`src/rtl/timer_pkg.sv`:
```
// Shared types and defaults for the stopwatch counter and its helpers.
package timer_pkg;

    // Width of the value handed to binary_to_BCD.
    localparam int unsigned COUNT_W = 8;

    // Defaults: one tick per second at 50 MHz, display range 0..99.
    localparam int unsigned DEF_TICK_DIV    = 50000000;
    localparam int unsigned DEF_MAX_COUNT   = 99;
    localparam int unsigned DEF_SYNC_STAGES = 2;

    typedef enum logic [1:0] {
        StIdle    = 2'd0,
        StRunning = 2'd1,
        StPaused  = 2'd2
    } state_e;

    // Next seconds value: wraps to 0 after max_val and never goes past it.
    function automatic logic [COUNT_W-1:0] next_value(
        input logic [COUNT_W-1:0] value,
        input logic [COUNT_W-1:0] max_val
    );
        logic [COUNT_W-1:0] nxt;
        nxt = '0;
        if (value < max_val) begin
            nxt = value + COUNT_W'(1);
        end
        return nxt;
    endfunction

endpackage

```
`src/rtl/btn_sync_edge.sv`:
```
// Button conditioner: multi-flop synchroniser followed by a registered
// rising-edge detector. A held button yields exactly one 1-cycle pulse.
module btn_sync_edge
    import timer_pkg::*;
#(
    parameter int unsigned SYNC_STAGES = DEF_SYNC_STAGES
) (
    input  logic clk_50MHz,
    input  logic reset,
    input  logic btn,
    output logic pulse
);

    logic [SYNC_STAGES-1:0] sync_q;
    logic                   prev_q;
    logic                   pulse_q;

    // Synchroniser chain, previous-level flop and registered edge pulse.
    always_ff @(posedge clk_50MHz or posedge reset) begin
        if (reset) begin
            sync_q  <= '0;
            prev_q  <= 1'b0;
            pulse_q <= 1'b0;
        end else begin
            sync_q  <= {sync_q[SYNC_STAGES-2:0], btn};
            prev_q  <= sync_q[SYNC_STAGES-1];
            pulse_q <= sync_q[SYNC_STAGES-1] & ~prev_q;
        end
    end

    assign pulse = pulse_q;

endmodule

```
`src/rtl/stopwatch_counter.sv`:
```
// Controllable seconds counter for the digital timer: start/stop, lap freeze
// and clear from raw buttons, with an internal prescaler generating the tick.
module stopwatch_counter
    import timer_pkg::*;
#(
    parameter int unsigned TICK_DIV    = DEF_TICK_DIV,
    parameter int unsigned MAX_COUNT   = DEF_MAX_COUNT,
    parameter int unsigned SYNC_STAGES = DEF_SYNC_STAGES
) (
    input  logic               clk_50MHz,
    input  logic               reset,
    input  logic               btn_start_stop,
    input  logic               btn_lap,
    input  logic               btn_clear,
    output logic [COUNT_W-1:0] count,
    output logic               running,
    output logic               lap_active,
    output logic               wrap
);

    localparam int unsigned        PRESC_W    = (TICK_DIV > 1) ? $clog2(TICK_DIV) : 1;
    localparam logic [PRESC_W-1:0] PRESC_LAST = PRESC_W'(TICK_DIV - 1);
    localparam logic [COUNT_W-1:0] MAX_VAL    = COUNT_W'(MAX_COUNT);

    logic sp;
    logic lp;
    logic cp;

    state_e             state_q, state_d;
    logic [PRESC_W-1:0] presc_q, presc_d;
    logic [COUNT_W-1:0] value_q, value_d;
    logic [COUNT_W-1:0] lap_q, lap_d;
    logic               lap_active_q, lap_active_d;
    logic [COUNT_W-1:0] count_q, count_d;
    logic               wrap_q, wrap_d;

    logic               lap_toggle;
    logic               clear;
    logic               tick;

    btn_sync_edge #(
        .SYNC_STAGES (SYNC_STAGES)
    ) u_sync_start_stop (
        .clk_50MHz (clk_50MHz),
        .reset     (reset),
        .btn       (btn_start_stop),
        .pulse     (sp)
    );

    btn_sync_edge #(
        .SYNC_STAGES (SYNC_STAGES)
    ) u_sync_lap (
        .clk_50MHz (clk_50MHz),
        .reset     (reset),
        .btn       (btn_lap),
        .pulse     (lp)
    );

    btn_sync_edge #(
        .SYNC_STAGES (SYNC_STAGES)
    ) u_sync_clear (
        .clk_50MHz (clk_50MHz),
        .reset     (reset),
        .btn       (btn_clear),
        .pulse     (cp)
    );

    // Control FSM: pulse priority is clear > start/stop > lap among the
    // pulses that the current state acts on.
    always_comb begin
        state_d    = state_q;
        lap_toggle = 1'b0;
        clear      = 1'b0;
        unique case (state_q)
            StIdle: begin
                if (sp) begin
                    state_d = StRunning;
                end
            end
            StRunning: begin
                // Clear is not honoured while running, so it never masks sp.
                if (sp) begin
                    state_d = StPaused;
                end else if (lp) begin
                    lap_toggle = 1'b1;
                end
            end
            StPaused: begin
                if (cp) begin
                    state_d = StIdle;
                    clear   = 1'b1;
                end else if (sp) begin
                    state_d = StRunning;
                end else if (lp) begin
                    lap_toggle = 1'b1;
                end
            end
            default: begin
                state_d = StIdle;
            end
        endcase
    end

    // Prescaler: advances only while running; a pause landing on the due
    // tick holds it at the last phase so the tick fires right after resume.
    always_comb begin
        presc_d = presc_q;
        tick    = 1'b0;
        if (state_q == StIdle || clear) begin
            presc_d = '0;
        end else if (state_q == StRunning) begin
            if (presc_q == PRESC_LAST) begin
                if (!sp) begin
                    tick    = 1'b1;
                    presc_d = '0;
                end
            end else begin
                presc_d = presc_q + PRESC_W'(1);
            end
        end
    end

    // Internal seconds value and wrap pulse.
    always_comb begin
        value_d = value_q;
        wrap_d  = 1'b0;
        if (clear) begin
            value_d = '0;
        end else if (tick) begin
            value_d = next_value(value_q, MAX_VAL);
            wrap_d  = (value_q >= MAX_VAL);
        end
    end

    // Lap freeze: capture the live value on the rising toggle and show the
    // captured value for as long as lap_active is set.
    always_comb begin
        lap_d        = lap_q;
        lap_active_d = lap_active_q ^ lap_toggle;
        if (lap_toggle && !lap_active_q) begin
            lap_d = value_q;
        end
        if (clear) begin
            lap_active_d = 1'b0;
        end
        count_d = lap_active_q ? lap_q : value_q;
    end

    // State and datapath registers.
    always_ff @(posedge clk_50MHz or posedge reset) begin
        if (reset) begin
            state_q      <= StIdle;
            presc_q      <= '0;
            value_q      <= '0;
            lap_q        <= '0;
            lap_active_q <= 1'b0;
            count_q      <= '0;
            wrap_q       <= 1'b0;
        end else begin
            state_q      <= state_d;
            presc_q      <= presc_d;
            value_q      <= value_d;
            lap_q        <= lap_d;
            lap_active_q <= lap_active_d;
            count_q      <= count_d;
            wrap_q       <= wrap_d;
        end
    end

    assign count      = count_q;
    assign running    = (state_q == StRunning);
    assign lap_active = lap_active_q;
    assign wrap       = wrap_q;

endmodule

```
`config.mk`:
```
export PLATFORM = ihp-sg13g2
export DESIGN_NAME = stopwatch_counter
export DESIGN_NICKNAME = d
export VERILOG_FILES = /design/src/rtl/timer_pkg.sv /design/src/rtl/btn_sync_edge.sv /design/src/rtl/stopwatch_counter.sv
export SDC_FILE = /design/constraint.sdc
export NUM_CORES = 1
export LEC_CHECK = 0
export ABC_AREA = 1
export BUFFER_PORTS_ARGS = -buffer_cell sg13g2_buf_2
export CAP_MARGIN = 20
export CORE_ASPECT_RATIO = 0.9
export CORE_MARGIN = 20
export CORE_UTILIZATION = 23
export DETAILED_ROUTE_END_ITERATION = 6
export PLACE_DENSITY = 0.43
export SYNTH_ARGS = -nofsm -noshare
export SYNTH_HDL_FRONTEND = slang
export SYNTH_SLANG_ARGS = --single-unit
```
`constraint.sdc`:
```
create_clock -name clk_50MHz -period 5.2 [get_ports clk_50MHz]
set_input_delay 1.04 -clock clk_50MHz [delete_from_list [all_inputs] [get_ports clk_50MHz]]
set_output_delay 1.04 -clock clk_50MHz [all_outputs]
set_load 0.02 [all_outputs]
```
== After elaboration in Yosys (flattened, before gate mapping) ==
Cells that the tools add are included.
Operators by class
  bitwise operators: 7
  equality and inequality tests: 5
  add/sub/neg operators: 2
  reductions and logical operators: 7
  $lt $le $gt $ge: 2
  multiplexer cells: 25
Operators by type and width (count)
  26-bit 2-to-1 mux: 4
  8-bit 2-to-1 mux: 4
  26-bit by 1-bit adder with 26-bit output, second input constant: 1
  26-bit equality test, second input constant: 1
  1-bit 2-to-1 mux: 12
  8-bit by 1-bit adder with 8-bit output, second input constant: 1
  8-bit by 7-bit >= comparator with 1-bit output, second input constant: 1
  8-bit by 7-bit < comparator with 1-bit output, second input constant: 1
  2-bit 2-to-1 mux: 3
  2-bit case mux with 3 select lines: 1
  2-bit nonzero test: 2
  1-bit bitwise AND: 3
  3-bit != test, second input constant: 1
  1-bit NOT: 3
  2-bit by 1-bit equality test with 1-bit output, second input constant: 1
  2-bit equality test, second input constant: 1
  2-bit zero test: 1
  2-bit by 1-bit != test with 1-bit output, second input constant: 1
  1-bit case mux with 2 select lines: 1
  2-bit AND reduction: 1
  1-bit logical AND: 1
  1-bit zero test: 1
  1-bit logical OR: 1
  1-bit bitwise XOR: 1
Word-level totals
  bits of input ports: 5
  bits in registers: 66

== Logic depth before layout (Yosys ltp) ==
Gate-level depths: netlist of the first run.
  depth after elaboration: 6
  depth in mapped cells: 13
  depth with buffers taken out: 12

== Modules after synthesis ==
From an unflattened synthesis of the first run, not the netlist that was laid out.
Unflattened totals
  cell total of the unflattened synthesis: 320
  area, all modules: 5169.2 um2
Modules (own cells, without submodules)
  stopwatch_counter: times used 1, seq. area each 2498.4 um2, cells an instance 299, area an instance 4510.6 um2
  btn_sync_edge: times used 3, seq. area each 196.0 um2, cells an instance 7, area an instance 219.5 um2

== Worst setup path before layout of the first run ==
No wires, ideal clock.
  path kind: flip-flop to output port
  start: register state_q[0]
  end: output running
  arrival time: 412 ps
  data required time: 4160 ps
  slack: 3748 ps
  cell stages (with the launch flop): 3
  cells stage by stage: dfrbpq_1 inv_1 nor2_1
Between the ends
  cells in the longest elaborated chain, start to end: 1
Ends and longest elaborated chain
  start: declaration: RTL line stopwatch_counter.sv:29  | state_e state_q, state_d;
  start signal: assignment: RTL line stopwatch_counter.sv:152  | state_q <= StIdle;
  start signal: assignment: RTL line stopwatch_counter.sv:160  | state_q <= state_d;
  2-bit by 1-bit equality test with 1-bit output: RTL line stopwatch_counter.sv:171  | assign running = (state_q == StRunning);
  end: declaration: RTL line stopwatch_counter.sv:16  | output logic running,
No other way between the ends.

== Worst setup path after layout of the first run ==
  start: register presc_q[0]
  end: register presc_q[11]
Between the ends
  cells in the longest elaborated chain, start to end: 4
  elaborated cells on any way between the ends: 7
  classes of those cells: 1 x add/sub; 2 x eq/ne; 3 x mux; 1 x reduce/logical
Ends and longest elaborated chain
  start: declaration: RTL line stopwatch_counter.sv:30  | logic [PRESC_W-1:0] presc_q, presc_d;
  start signal: assignment: RTL line stopwatch_counter.sv:161  | presc_q <= presc_d;
  26-bit by 1-bit adder with 26-bit output or 26-bit equality test (tied branches): RTL line stopwatch_counter.sv:118, stopwatch_counter.sv:112
  26-bit 2-to-1 mux: RTL line stopwatch_counter.sv:112  | if (presc_q == PRESC_LAST) begin
  26-bit 2-to-1 mux: RTL line stopwatch_counter.sv:111  | end else if (state_q == StRunning) begin
  26-bit 2-to-1 mux: RTL line stopwatch_counter.sv:109  | if (state_q == StIdle || clear) begin
Several ways; a longest one is shown, not always the timed one. The select of a mux whose other input is x is not followed.
A chain may end at the register's enable or synchronous reset.

==> insert_results.sql, run 1 <==
INSERT INTO impl_metrics (metric_group, metric, value, unit) VALUES
('yosys', 'top_reg_cell_synth', 'sg13g2_dfrbpq_1', ''),
('timing', 'fanout_violations', '1', ''),
('clock_network', 'hold_buffers', '0', ''),
('timing', 'slew_headroom', '84.3', '%'),
('clock_network', 'cts_made_buffers', '17', ''),
('place', 'port-buffer-count', '14', ''),
('clock_network', 'clk_path_buf_depth', '2', ''),
('yosys', 'ys_warn_count', '1', ''),
('global_route', 'grt.metal3_usage', '5.95', '%'),
('yosys', 'syn-mean-instance-area', '16.4', 'um^2'),
('timing', 'finClkSkew', '6.24', 'ps'),
('critical_path', 'timing.critical_path.required', '5350', 'ps'),
('finish', 'layout.nets', '364', ''),
('yosys', 'post-synth-top-count-cell', 'sg13g2_dfrbpq_1', ''),
('clock_network', 'clock_sink_count', '63', ''),
('timing', 'finalSetupViolations', '0', ''),
('global_route', 'grt_max_degree', '17', ''),
('floorplanning', 'std_cell_rows', '36', ''),
('place', 'gp_routability_congestion', '0.471', ''),
('floorplanning', 'core_area', '21500', 'um^2'),
('place', 'post-dp-hpwl', '6400', 'um'),
('yosys', 'synth_cell_area', '5190', 'um^2'),
('finish', 'num_antenna_cells', '0', ''),
('timing', 'final.min_clock_period', '2120', 'ps'),
('floorplanning', 'num_io_pins', '16', ''),
('clock_network', 'cts_setup_buffers', '0', ''),
('power_and_ir_drop', 'ir_worst_vdd', '3480', 'uV'),
('power_and_ir_drop', 'pwr_density_cell', '230', 'nW/um^2'),
('clock_network', 'clock-root-buffer', 'sg13g2_buf_8', ''),
('yosys', 'postSynthRegisterBits', '63', ''),
('timing', 'timing.setup.tns', '0', 'ps'),
('drt', 'total_wire_length', '8620', 'um'),
('timing', 'worst_margin_pin_slew', '393', 'ps'),
('clock_network', 'cts_resized', '0', ''),
('hold_path', 'worst_min_delay_path_class', 'flop to flop', ''),
('finish', 'seqCellArea', '3090', 'um^2'),
('drt', 'wire_per_inst', '24.1', 'um'),
('clock_network', 'cts_htree_levels', '4', ''),
('timing', 'clock.fmax', '473', 'MHz'),
('drt', 'drt-initial-drc-count', '60', ''),
('finish', 'final_cell_area', '6130', 'um^2'),
('drt', 'num_vias', '2176', ''),
('yosys', 'synth_top_area_share', '59.5', '%'),
('global_route', 'grt_antenna_before_repair', '0', ''),
('critical_path', 'timing.setup.critical_path_class', 'flop to flop', ''),
('floorplanning', 'chipWidth', '198', 'um'),
('floorplanning', 'die_h', '182', 'um'),
('drt', 'antenna_violating_nets_post_route', '0', ''),
('finish', 'drive_gt1_share', '11.7', '%'),
('timing', 'final_max_slew_viol_count', '0', ''),
('drt', 'routed_via_density', '6.08', ''),
('global_route', 'globalRoute.busiestLayer', 'Metal2', ''),
('yosys', 'synth_nets', '322', ''),
('yosys', 'ys_seq_area_share', '59.5', '%'),
('power_and_ir_drop', 'p_leak', '0.994', 'uW'),
('critical_path', 'crit_path_end_kind', 'flop', ''),
('timing', 'unrepaired_setup_endpoints_after_global_routing', 'false', ''),
('yosys', 'top_post_synthesis_cells_by_area', 'sg13g2_dfrbpq_1 (60%), sg13g2_nand2_1 (6.3%), sg13g2_inv_1 (5.1%)', ''),
('timing', 'layout_worst_path_cycle_share', '40.7', '%'),
('global_route', 'grt_use_metal2', '8.13', '%'),
('global_route', 'grt_pass1_wl', '14200', 'um'),
('clock_network', 'clkLatencyLatePin', '290', 'ps'),
('place', 'placed_instance_area', '5370', 'um^2'),
('clock_network', 'path_clk_slew', '30', 'ps'),
('yosys', 'synth.largest_area_cell', 'sg13g2_dfrbpq_1', ''),
('run_status', 'violations', 'fanout limit', ''),
('global_route', 'first_global_vias', '2298', ''),
('yosys', 'synth.lib_cells_used.distinct', '26', ''),
('global_route', 'groute.layer.metal4.usage', '0.0368', '%'),
('finish', 'areaGrowthSynthToFinish', '18.2', '%'),
('run_status', 'outcome', 'finished, violations left', '');
power breakdown:
group / internal [uW] / switching, uW
registers: 677 / 8.97
logic: 22.8 / 68.7
clock network: 460 / 172
total: 1160 / 250
stage by stage:
stage	std cells	util [%]	total power (uW)	setup slack, ps	hold slack (ps)
after floorplan	317	-	751	2850	184
after global placement	340	25.0	786	3090	188
after detailed placement	340	25.0	785	3060	185
after CTS	358	28.5	1420	3080	193
after global routing	358	28.5	1460	2800	197
final	358	28.5	1410	3080	192
layer usage:
layer	routed length [um]	part of all wire [%]
Metal5	0	0
Metal4	76	0.88
Metal3	4160	48
Metal2	4380	51
final timing paths:
| check | cells past startpoint | from | slack [ps] | endpoint |
|---|---|---|---|---|
| max | 13 | presc_q[0] | 3080 | presc_q[11] |
| min | 0 | u_sync_clear.sync_q[0] | 190 | u_sync_clear.sync_q[1] |
| max reg2reg | 13 | presc_q[0] | 3080 | presc_q[11] |
| min reg2reg | 0 | u_sync_clear.sync_q[0] | 190 | u_sync_clear.sync_q[1] |
| max in group asynchronous | 5 | reset | 3390 | count[1] |
| min in group asynchronous | 2 | reset | 1050 | presc_q[22] |
worst max-delay path, stage by stage (launching register included):
cell and delay (ps):
sg13g2_dfrbpq_1 230, sg13g2_nand2_2 80, sg13g2_nor3_2 110, sg13g2_nand4_1 250, sg13g2_inv_1 180, sg13g2_nand4_1 130
sg13g2_nand2_1 110, sg13g2_nand3_1 190, sg13g2_buf_1 180, sg13g2_buf_1 200, sg13g2_inv_4 100, sg13g2_nor3_2 60
sg13g2_and2_1 80, sg13g2_nor3_1 70
layout by cell type (no fill, tap or decap), drive strengths merged:
cell type	netlist	routed
nand2	47	47
inv	52	53
and3	2	2
nand3	18	18
nor2	24	24
a221oi	3	3
a22oi	4	4
a21oi	21	21
tielo	1	1
buf	7	47
nor3	22	22
nor2b	7	7
nand2b	4	4
a21o	3	3
nand4	9	9
and2	3	3
nor4	2	2
o21ai	24	24
dfrbpq	63	63
xnor2	1	1
final cells by class:
cell class / instances / share of cell area (%)
inverters: 52 / 4.77
flip-flops and latches: 63 / 50.4
multi-input cells: 194 / 28.5
repair buffers: 30 / 3.97
clock buffers: 17 / 12.2
tie cells: 1 / 0.118
clock inverters: 1 / 0.0888
state kept, by name, indices dropped and copies added, names as in the netlist:
register                  flops
lap_active                    1
u_sync_lap.prev_q             1
presc_q                      26
u_sync_clear.pulse            1
state_q                       2
lap_q                         7
count                         7
value_q                       7
u_sync_start_stop.pulse       1
wrap                          1
u_sync_lap.pulse              1
u_sync_start_stop.sync_q      2
u_sync_start_stop.prev_q      1
u_sync_lap.sync_q             2
u_sync_clear.prev_q           1
u_sync_clear.sync_q           2
kinds of logic after synthesis:
kind of cell / Yosys count / share of synthesized area [%]
and+or+nand+nor: 138 / 23.1
AOI/OAI and AO/OA: 55 / 10.3
DFF: 63 / 59.5
buffers and inverters: 59 / 6.68
xor gates and xnor gates: 1 / 0.280
other: 1 / 0.140
(Power assumes the default switching activity.)
==> run 2, diff against run 1 <==
--- a/config.mk
+++ b/config.mk
@@ -5,14 +5,14 @@
 export SDC_FILE = /design/constraint.sdc
 export NUM_CORES = 1
 export LEC_CHECK = 0
-export ABC_AREA = 1
+export ABC_AREA = 0
 export BUFFER_PORTS_ARGS = -buffer_cell sg13g2_buf_2
 export CAP_MARGIN = 20
 export CORE_ASPECT_RATIO = 0.9
 export CORE_MARGIN = 20
 export CORE_UTILIZATION = 23
 export DETAILED_ROUTE_END_ITERATION = 6
-export PLACE_DENSITY = 0.43
+export PLACE_DENSITY = 0.42
 export SYNTH_ARGS = -nofsm -noshare
 export SYNTH_HDL_FRONTEND = slang
 export SYNTH_SLANG_ARGS = --single-unit
==> constraint.sdc (replaced) <==
create_clock -name clk_50MHz -period 2.03 [get_ports clk_50MHz]
set_input_delay 0.406 -clock clk_50MHz [delete_from_list [all_inputs] [get_ports clk_50MHz]]
set_output_delay 0.406 -clock clk_50MHz [all_outputs]
set_load 0.02 [all_outputs]
==> insert_results.sql, run 2 <==
INSERT INTO impl_metrics (metric_group, metric, value, unit) VALUES
('finish', 'num_antenna_cells', '0', ''),
('finish', 'drive_gt1_share', '9.38', '%'),
('finish', 'multi_input_area', '2300', 'um^2'),
('drt', 'drt-initial-drc-count', '112', ''),
('clock_network', 'clkLatencyLatePin', '290', 'ps'),
('drt', 'metal2Wirelength', '4940', 'um'),
('clock_network', 'cts_htree_levels', '4', ''),
('critical_path', 'cp_data_arrival_time', '1820', 'ps'),
('floorplanning', 'core_area', '23600', 'um^2'),
('run_status', 'violations', 'fanout limit', ''),
('global_route', 'grt.total_usage', '3.64', '%'),
('floorplanning', 'initial_cell_density_of_the_core', '23.8', '%'),
('global_route', 'grt_max_degree', '17', ''),
('floorplanning', 'num_io_pins', '16', ''),
('drt', 'remaining_drc_errors', '0', ''),
('finish', 'layout.cells.most_common_list', 'sg13g2_dfrbpq_1 (63), sg13g2_nor2_1 (30), sg13g2_nand3_1 (23), sg13g2_mux2_1 (23), sg13g2_buf_1 (23)', ''),
('finish', 'areaGrowthSynthToFinish', '16.8', '%'),
('yosys', 'synth_top_area_share', '55.1', '%'),
('finish', 'largest_register_ff_count', '26', ''),
('power_and_ir_drop', 'share_seq_of_total_power', '47.0', '%'),
('floorplanning', 'die-area', '38500', 'um^2'),
('drt', 'wire_per_inst', '28.3', 'um'),
('global_route', 'grt_pass1_wl', '15900', 'um'),
('power_and_ir_drop', 'p_sw_share', '19.8', '%'),
('global_route', 'grt_antenna_before_repair', '0', ''),
('clock_network', 'clock_tree_from_tritoncts', 'done', ''),
('power_and_ir_drop', 'pwr_density_cell', '584', 'nW/um^2'),
('critical_path', 'critPathSlowestCell', 'sg13g2_nand4_1', ''),
('drt', 'routed_via_density', '6.83', ''),
('yosys', 'yosys-top-cells-count', 'sg13g2_dfrbpq_1 (63), sg13g2_nor2_1 (30), sg13g2_mux2_1 (23), sg13g2_nand3_1 (23)', ''),
('hold_path', 'hold_start', 'u_sync_lap.sync_q[0]', ''),
('power_and_ir_drop', 'internal_power_component', '3060', 'uW'),
('power_and_ir_drop', 'clockPowerShare', '42.3', '%'),
('yosys', 'post-synth-top-count-cell', 'sg13g2_dfrbpq_1', ''),
('clock_network', 'clk_path_buf_depth', '2', ''),
('timing', 'worst_margin_pin_slew', '491', 'ps'),
('global_route', 'grt_remaining_overflow', '0', ''),
('global_route', 'first_global_vias', '2483', ''),
('yosys', 'top_post_synthesis_cells_by_area', 'sg13g2_dfrbpq_1 (55%), sg13g2_mux2_1 (7.4%), sg13g2_nor2_1 (3.9%)', ''),
('clock_network', 'clock-root-buffer', 'sg13g2_buf_8', ''),
('timing', 'final_max_slew_viol_count', '0', ''),
('drt', 'num_vias', '2403', ''),
('place', 'post-place-ws', '422', 'ps'),
('yosys', 'ys_seq_area_share', '55.1', '%'),
('yosys', 'syn-mean-instance-area', '18.0', 'um^2'),
('critical_path', 'timing.critical_path.required', '2200', 'ps'),
('floorplanning', 'chipWidth', '205', 'um'),
('yosys', 'synth_cells', '311', ''),
('timing', 'final.min_clock_period', '1650', 'ps'),
('yosys', 'synth.lib_cells_used.distinct', '28', ''),
('critical_path', 'critical_path.max_stage_delay', '400', 'ps'),
('timing', 'timing_hold_violations_final', '0', ''),
('floorplanning', 'std_cell_rows', '38', ''),
('floorplanning', 'taps', '0', ''),
('critical_path', 'cp_common_cell', 'sg13g2_nand4_1', ''),
('critical_path', 'start_kind', 'flop', ''),
('yosys', 'postSynthRegisterBits', '63', ''),
('run_status', 'outcome', 'finished, violations left', ''),
('finish', 'layout.nets', '358', ''),
('timing', 'unrepaired_setup_endpoints_after_global_routing', 'false', ''),
('clock_network', 'cts_setup_buffers', '0', ''),
('power_and_ir_drop', 'total_power', '3820', 'uW'),
('drt', 'detailed_routed_wire_length_on_metal3', '4820', 'um'),
('finish', 'seqCellArea', '3090', 'um^2'),
('finish', 'largest-register', 'presc_q', ''),
('power_and_ir_drop', 'p_leak', '1.10', 'uW'),
('place', 'gp_routability_congestion', '0.469', ''),
('run', 'maxCapViolations', '0', ''),
('critical_path', 'worstReg2RegStart', 'presc_q[0]', ''),
('timing', 'timing.setup.tns', '0', 'ps'),
('finish', 'layout_commonest_cell', 'sg13g2_dfrbpq_1', ''),
('hold_path', 'worst_min_delay_path_class', 'flop to flop', ''),
('yosys', 'ys_warn_count', '1', ''),
('clock_network', 'cts_resized', '0', ''),
('yosys', 'synth_cell_area', '5600', 'um^2'),
('place', 'post-dp-hpwl', '7240', 'um'),
('critical_path', 'crit_path_end_kind', 'flop', ''),
('yosys', 'synth.largest_area_cell', 'sg13g2_dfrbpq_1', ''),
('drt', 'antenna_violating_nets_post_route', '0', ''),
('clock_network', 'path_clk_slew', '30', 'ps'),
('drt', 'detailedRoute.firstPassIterationCount', '4', ''),
('clock_network', 'clock_sink_count', '63', ''),
('timing', 'fanout_violations', '1', ''),
('critical_path', 'critPathLaunch', 'presc_q[0]', ''),
('timing', 'finClkSkew', '5.81', 'ps'),
('place', 'port-buffer-count', '14', ''),
('yosys', 'top_reg_cell_synth', 'sg13g2_dfrbpq_1', ''),
('finish', 'num-fill-cells', '1586', ''),
('timing', 'final_critical_path_setup_slack', '382', 'ps'),
('timing', 'holdWs', '191', 'ps'),
('floorplanning', 'die_h', '188', 'um'),
('critical_path', 'timing.setup.critical_path_class', 'flop to flop', ''),
('drt', 'metal4_wirelength', '190', 'um'),
('timing', 'slew_headroom', '80.4', '%'),
('drt', 'total_wire_length', '9950', 'um'),
('power_and_ir_drop', 'power.switching', '757', 'uW'),
('critical_path', 'crit_path_max_fanout', '8', ''),
('clock_network', 'cts_made_buffers', '17', ''),
('critical_path', 'critical_path.cell_chain', 'nand3_1 > nor4_2 > nand4_1 > buf_2 > nand4_1 > mux2_1', ''),
('power_and_ir_drop', 'ir_worst_vdd', '2720', 'uV'),
('timing', 'clock.fmax', '607', 'MHz'),
('timing', 'finalSetupViolations', '0', ''),
('power_and_ir_drop', 'comb_power_share', '10.7', '%'),
('clock_network', 'hold_buffers', '0', ''),
('yosys', 'synth_nets', '316', ''),
('timing', 'layout_worst_path_cycle_share', '81.2', '%');
## run 2: final cells by class
class	instances	area share (%)
inverter	17	1.41
timing repair buffer	38	4.63
clock inverter	1	0.0831
sequential	63	47.1
tie	1	0.111
clock buffer	17	11.4
multi-input combinational	215	35.2
## run 2: final timing paths
path                       depth (start not counted)              endpoint  slack (ps)
hold reg to reg                                    0  u_sync_lap.sync_q[1]         190
setup / recovery                                   6            presc_q[3]         380
hold / removal                                     0  u_sync_lap.sync_q[1]         190
max in group asynchronous                          4              count[2]        1060
min in group asynchronous                          2           presc_q[21]         470
setup reg to reg                                   6            presc_q[3]         380
## run 2: per-layer routing
metal | share of wire (%) | track usage, % | vias to the layer above
Metal1 | - | - | 1240
Metal2 | 50 | 8.40 | 1122
Metal3 | 48 | 6.37 | 41
Metal4 | 1.9 | 0 | 0
Metal5 | 0 | 0 | -
## run 2: worst max-delay path, delay by kind of cell, from the launching register on
kind	cells	cell delay (ps)
AND/OR/NAND/NOR	4	910
flip-flops	1	230
multiplexers	1	160
buffers and inverters	1	230
## run 2: cell families after synthesis
logic type / count (synthesis) / share of synthesized area (%)
AND/OR/NAND/NOR: 151 / 25.9
flip-flops: 63 / 55.1
AO/OA/AOI/OAI: 34 / 5.99
buffers and inverters: 32 / 3.69
multiplexers: 23 / 7.45
XOR/XNOR: 7 / 1.81
other: 1 / 0.129
## run 2: metrics by stage
stage	cells	cell area [um^2]	util (%)
after floorplan	311	5600	-
after global placement	334	5790	24.6
after detailed placement	334	5790	24.6
after CTS	352	6550	27.8
after global routing	352	6550	27.8
final	352	6550	27.8
## run 2: power groups by stage
stage / clock network, uW / logic [uW] / registers [uW]
floorplan: 0 / 289 / 1800
global placement: 0 / 413 / 1810
detailed placement: 0 / 412 / 1810
CTS: 1650 / 416 / 1790
global route: 1710 / 458 / 1800
finish: 1620 / 410 / 1790
==> run 3, diff against run 2 <==
==> constraint.sdc (replaced) <==
create_clock -name clk_50MHz -period 1.6 [get_ports clk_50MHz]
set_input_delay 0.32 -clock clk_50MHz [delete_from_list [all_inputs] [get_ports clk_50MHz]]
set_output_delay 0.32 -clock clk_50MHz [all_outputs]
set_load 0.02 [all_outputs]
==> insert_results.sql, run 3 (same netlist as run 2, synthesis figures left out) <==
INSERT INTO impl_metrics (metric_group, metric, value, unit) VALUES
('drt', 'num_vias', '2347', ''),
('floorplanning', 'chipWidth', '205', 'um'),
('timing', 'layout_worst_path_cycle_share', '91.2', '%'),
('place', 'post-place-ws', '138', 'ps'),
('run_status', 'violations', 'fanout limit', ''),
('critical_path', 'reg2reg_slack', '140', 'ps'),
('place', 'placed_instance_area', '5870', 'um^2'),
('finish', 'drive_gt1_share', '10.5', '%'),
('power_and_ir_drop', 'total_power', '4860', 'uW'),
('drt', 'remaining_drc_errors', '0', ''),
('floorplanning', 'std_cell_rows', '38', ''),
('global_route', 'grt_max_degree', '17', ''),
('floorplanning', 'num_io_pins', '16', ''),
('clock_network', 'path_clk_slew', '30', 'ps'),
('power_and_ir_drop', 'pwr_density_cell', '733', 'nW/um^2'),
('timing', 'fanout_violations', '1', ''),
('global_route', 'first_global_vias', '2540', ''),
('drt', 'total_wire_length', '9600', 'um'),
('clock_network', 'cts_htree_levels', '4', ''),
('finish', 'largest-register', 'presc_q', ''),
('finish', 'largest_register_ff_count', '26', ''),
('timing', 'clock.fmax', '685', 'MHz'),
('critical_path', 'timing.critical_path.required', '1770', 'ps'),
('power_and_ir_drop', 'ir_worst_vdd', '5980', 'uV'),
('finish', 'layout.nets', '368', ''),
('drt', 'metal2Wirelength', '4700', 'um'),
('run', 'maxCapViolations', '0', ''),
('critical_path', 'reg2regPathDepth', '6', ''),
('critical_path', 'crit_path_end_kind', 'flop', ''),
('hold_path', 'hold_start', 'btn_start_stop', ''),
('timing', 'final.min_clock_period', '1460', 'ps'),
('global_route', 'grt_pass1_wl', '15600', 'um'),
('clock_network', 'cts_made_buffers', '17', ''),
('hold_path', 'worst_min_delay_path_class', 'primary input to flop', ''),
('timing', 'timing.setup.tns', '0', 'ps'),
('finish', 'layout_commonest_cell', 'sg13g2_dfrbpq_1', ''),
('drt', 'wire_per_inst', '26.5', 'um'),
('power_and_ir_drop', 'p_leak', '1.10', 'uW'),
('finish', 'areaGrowthSynthToFinish', '18.4', '%'),
('floorplanning', 'die-area', '38500', 'um^2'),
('finish', 'num_antenna_cells', '0', ''),
('drt', 'detailed_routed_wire_length_on_metal3', '4780', 'um'),
('drt', 'drt-initial-drc-count', '92', ''),
('timing', 'final_critical_path_setup_slack', '140', 'ps'),
('timing', 'finClkSkew', '5.29', 'ps'),
('drt', 'metal4_wirelength', '110', 'um'),
('place', 'gp_routability_congestion', '0.466', ''),
('clock_network', 'clock-root-buffer', 'sg13g2_buf_8', ''),
('timing', 'finalSetupViolations', '0', ''),
('critical_path', 'worstReg2RegStart', 'presc_q[4]', ''),
('drt', 'detailedRoute.firstPassIterationCount', '4', ''),
('critical_path', 'crit_path_max_fanout', '6', ''),
('drt', 'antenna_violating_nets_post_route', '0', ''),
('timing', 'final_max_slew_viol_count', '0', ''),
('clock_network', 'clock_sink_count', '63', ''),
('global_route', 'grt.total_usage', '3.59', '%'),
('floorplanning', 'die_h', '188', 'um'),
('timing', 'unrepaired_setup_endpoints_after_global_routing', 'false', ''),
('place', 'port-buffer-count', '14', ''),
('timing', 'timing_hold_violations_final', '0', ''),
('floorplanning', 'taps', '0', ''),
('hold_path', 'worstHoldEndpoint', 'u_sync_start_stop.sync_q[0]', ''),
('clock_network', 'cts_setup_buffers', '0', ''),
('global_route', 'grt_remaining_overflow', '0', ''),
('drt', 'routed_via_density', '6.48', ''),
('timing', 'worst_margin_pin_slew', '282', 'ps'),
('finish', 'layout.cells.most_common_list', 'sg13g2_dfrbpq_1 (63), sg13g2_nor2_1 (30), sg13g2_buf_1 (30)', ''),
('global_route', 'grt_antenna_before_repair', '0', ''),
('critical_path', 'critPathLaunch', 'presc_q[4]', ''),
('critical_path', 'cp_data_arrival_time', '1630', 'ps'),
('floorplanning', 'initial_cell_density_of_the_core', '23.8', '%'),
('critical_path', 'destination_of_the_worst_register_to_register_timing_path', 'presc_q[13]', ''),
('place', 'post-dp-hpwl', '7100', 'um'),
('clock_network', 'clkLatencyLatePin', '290', 'ps'),
('clock_network', 'clk_path_buf_depth', '2', ''),
('critical_path', 'start_kind', 'flop', ''),
('floorplanning', 'core_area', '23600', 'um^2'),
('critical_path', 'timing.setup.critical_path_class', 'flop to flop', ''),
('clock_network', 'clock_tree_from_tritoncts', 'done', ''),
('timing', 'slew_headroom', '88.8', '%'),
('hold_path', 'min_delay_path_depth', '1', ''),
('run_status', 'outcome', 'finished, violations left', ''),
('finish', 'final_cell_area', '6630', 'um^2');
## run 3: stage by stage
| stage | hold slack, ps | utilization [%] | instances |
|---|---|---|---|
| after CTS | 95.8 | 28.1 | 362 |
| final | 116 | 28.1 | 362 |
| after global routing | 92.0 | 28.1 | 362 |
| after floorplan | 184 | - | 311 |
| after global placement | 185 | 24.9 | 344 |
| after detailed placement | 184 | 24.9 | 344 |
## run 3: worst max-delay path, stage by stage (launching register included)
cell and delay (ps):
sg13g2_dfrbpq_1 190, sg13g2_nand4_1 210, sg13g2_nor4_2 200, sg13g2_buf_1 160, sg13g2_nand4_1 270, sg13g2_nand2_1 250, sg13g2_nor2_1 80
## run 3: final cells by class
class | count | area, um^2
clock buffers | 17 | 749
clock inverters | 1 | 5.44
fillers | 1561 | 16900
inverters | 17 | 94.3
multi-input cells | 215 | 2310
flip-flops and latches | 63 | 3090
tie cells | 1 | 7.26
repair buffers | 48 | 381
## run 3: how the worst max path moves through the flow
stage,endpoint,slack [ps]
global route,presc_q[14],10
floorplan,value_q[3],270
CTS,running,80
detailed placement,presc_q[13],140
finish,presc_q[13],140
global placement,presc_q[13],130
## run 3: timing repair
action | 4_1_cts | 5_1_grt
setup endpoints to repair | 0 | 1
hold buffers | 0 | 0
gates resized for setup | 0 | 1
## run 3: where the power goes
| part | internal [uW] | switching (uW) |
|---|---|---|
| clock | 1490 | 562 |
| sequential | 2230 | 47.4 |
| combinational | 180 | 348 |
## run 3: routing by layer
layer	vias up	track usage, %	share of wire, %
Metal1	1262	-	-
Metal2	1066	7.93	49
Metal3	19	6.55	50
Metal4	0	0	1.1
Metal5	-	0	0
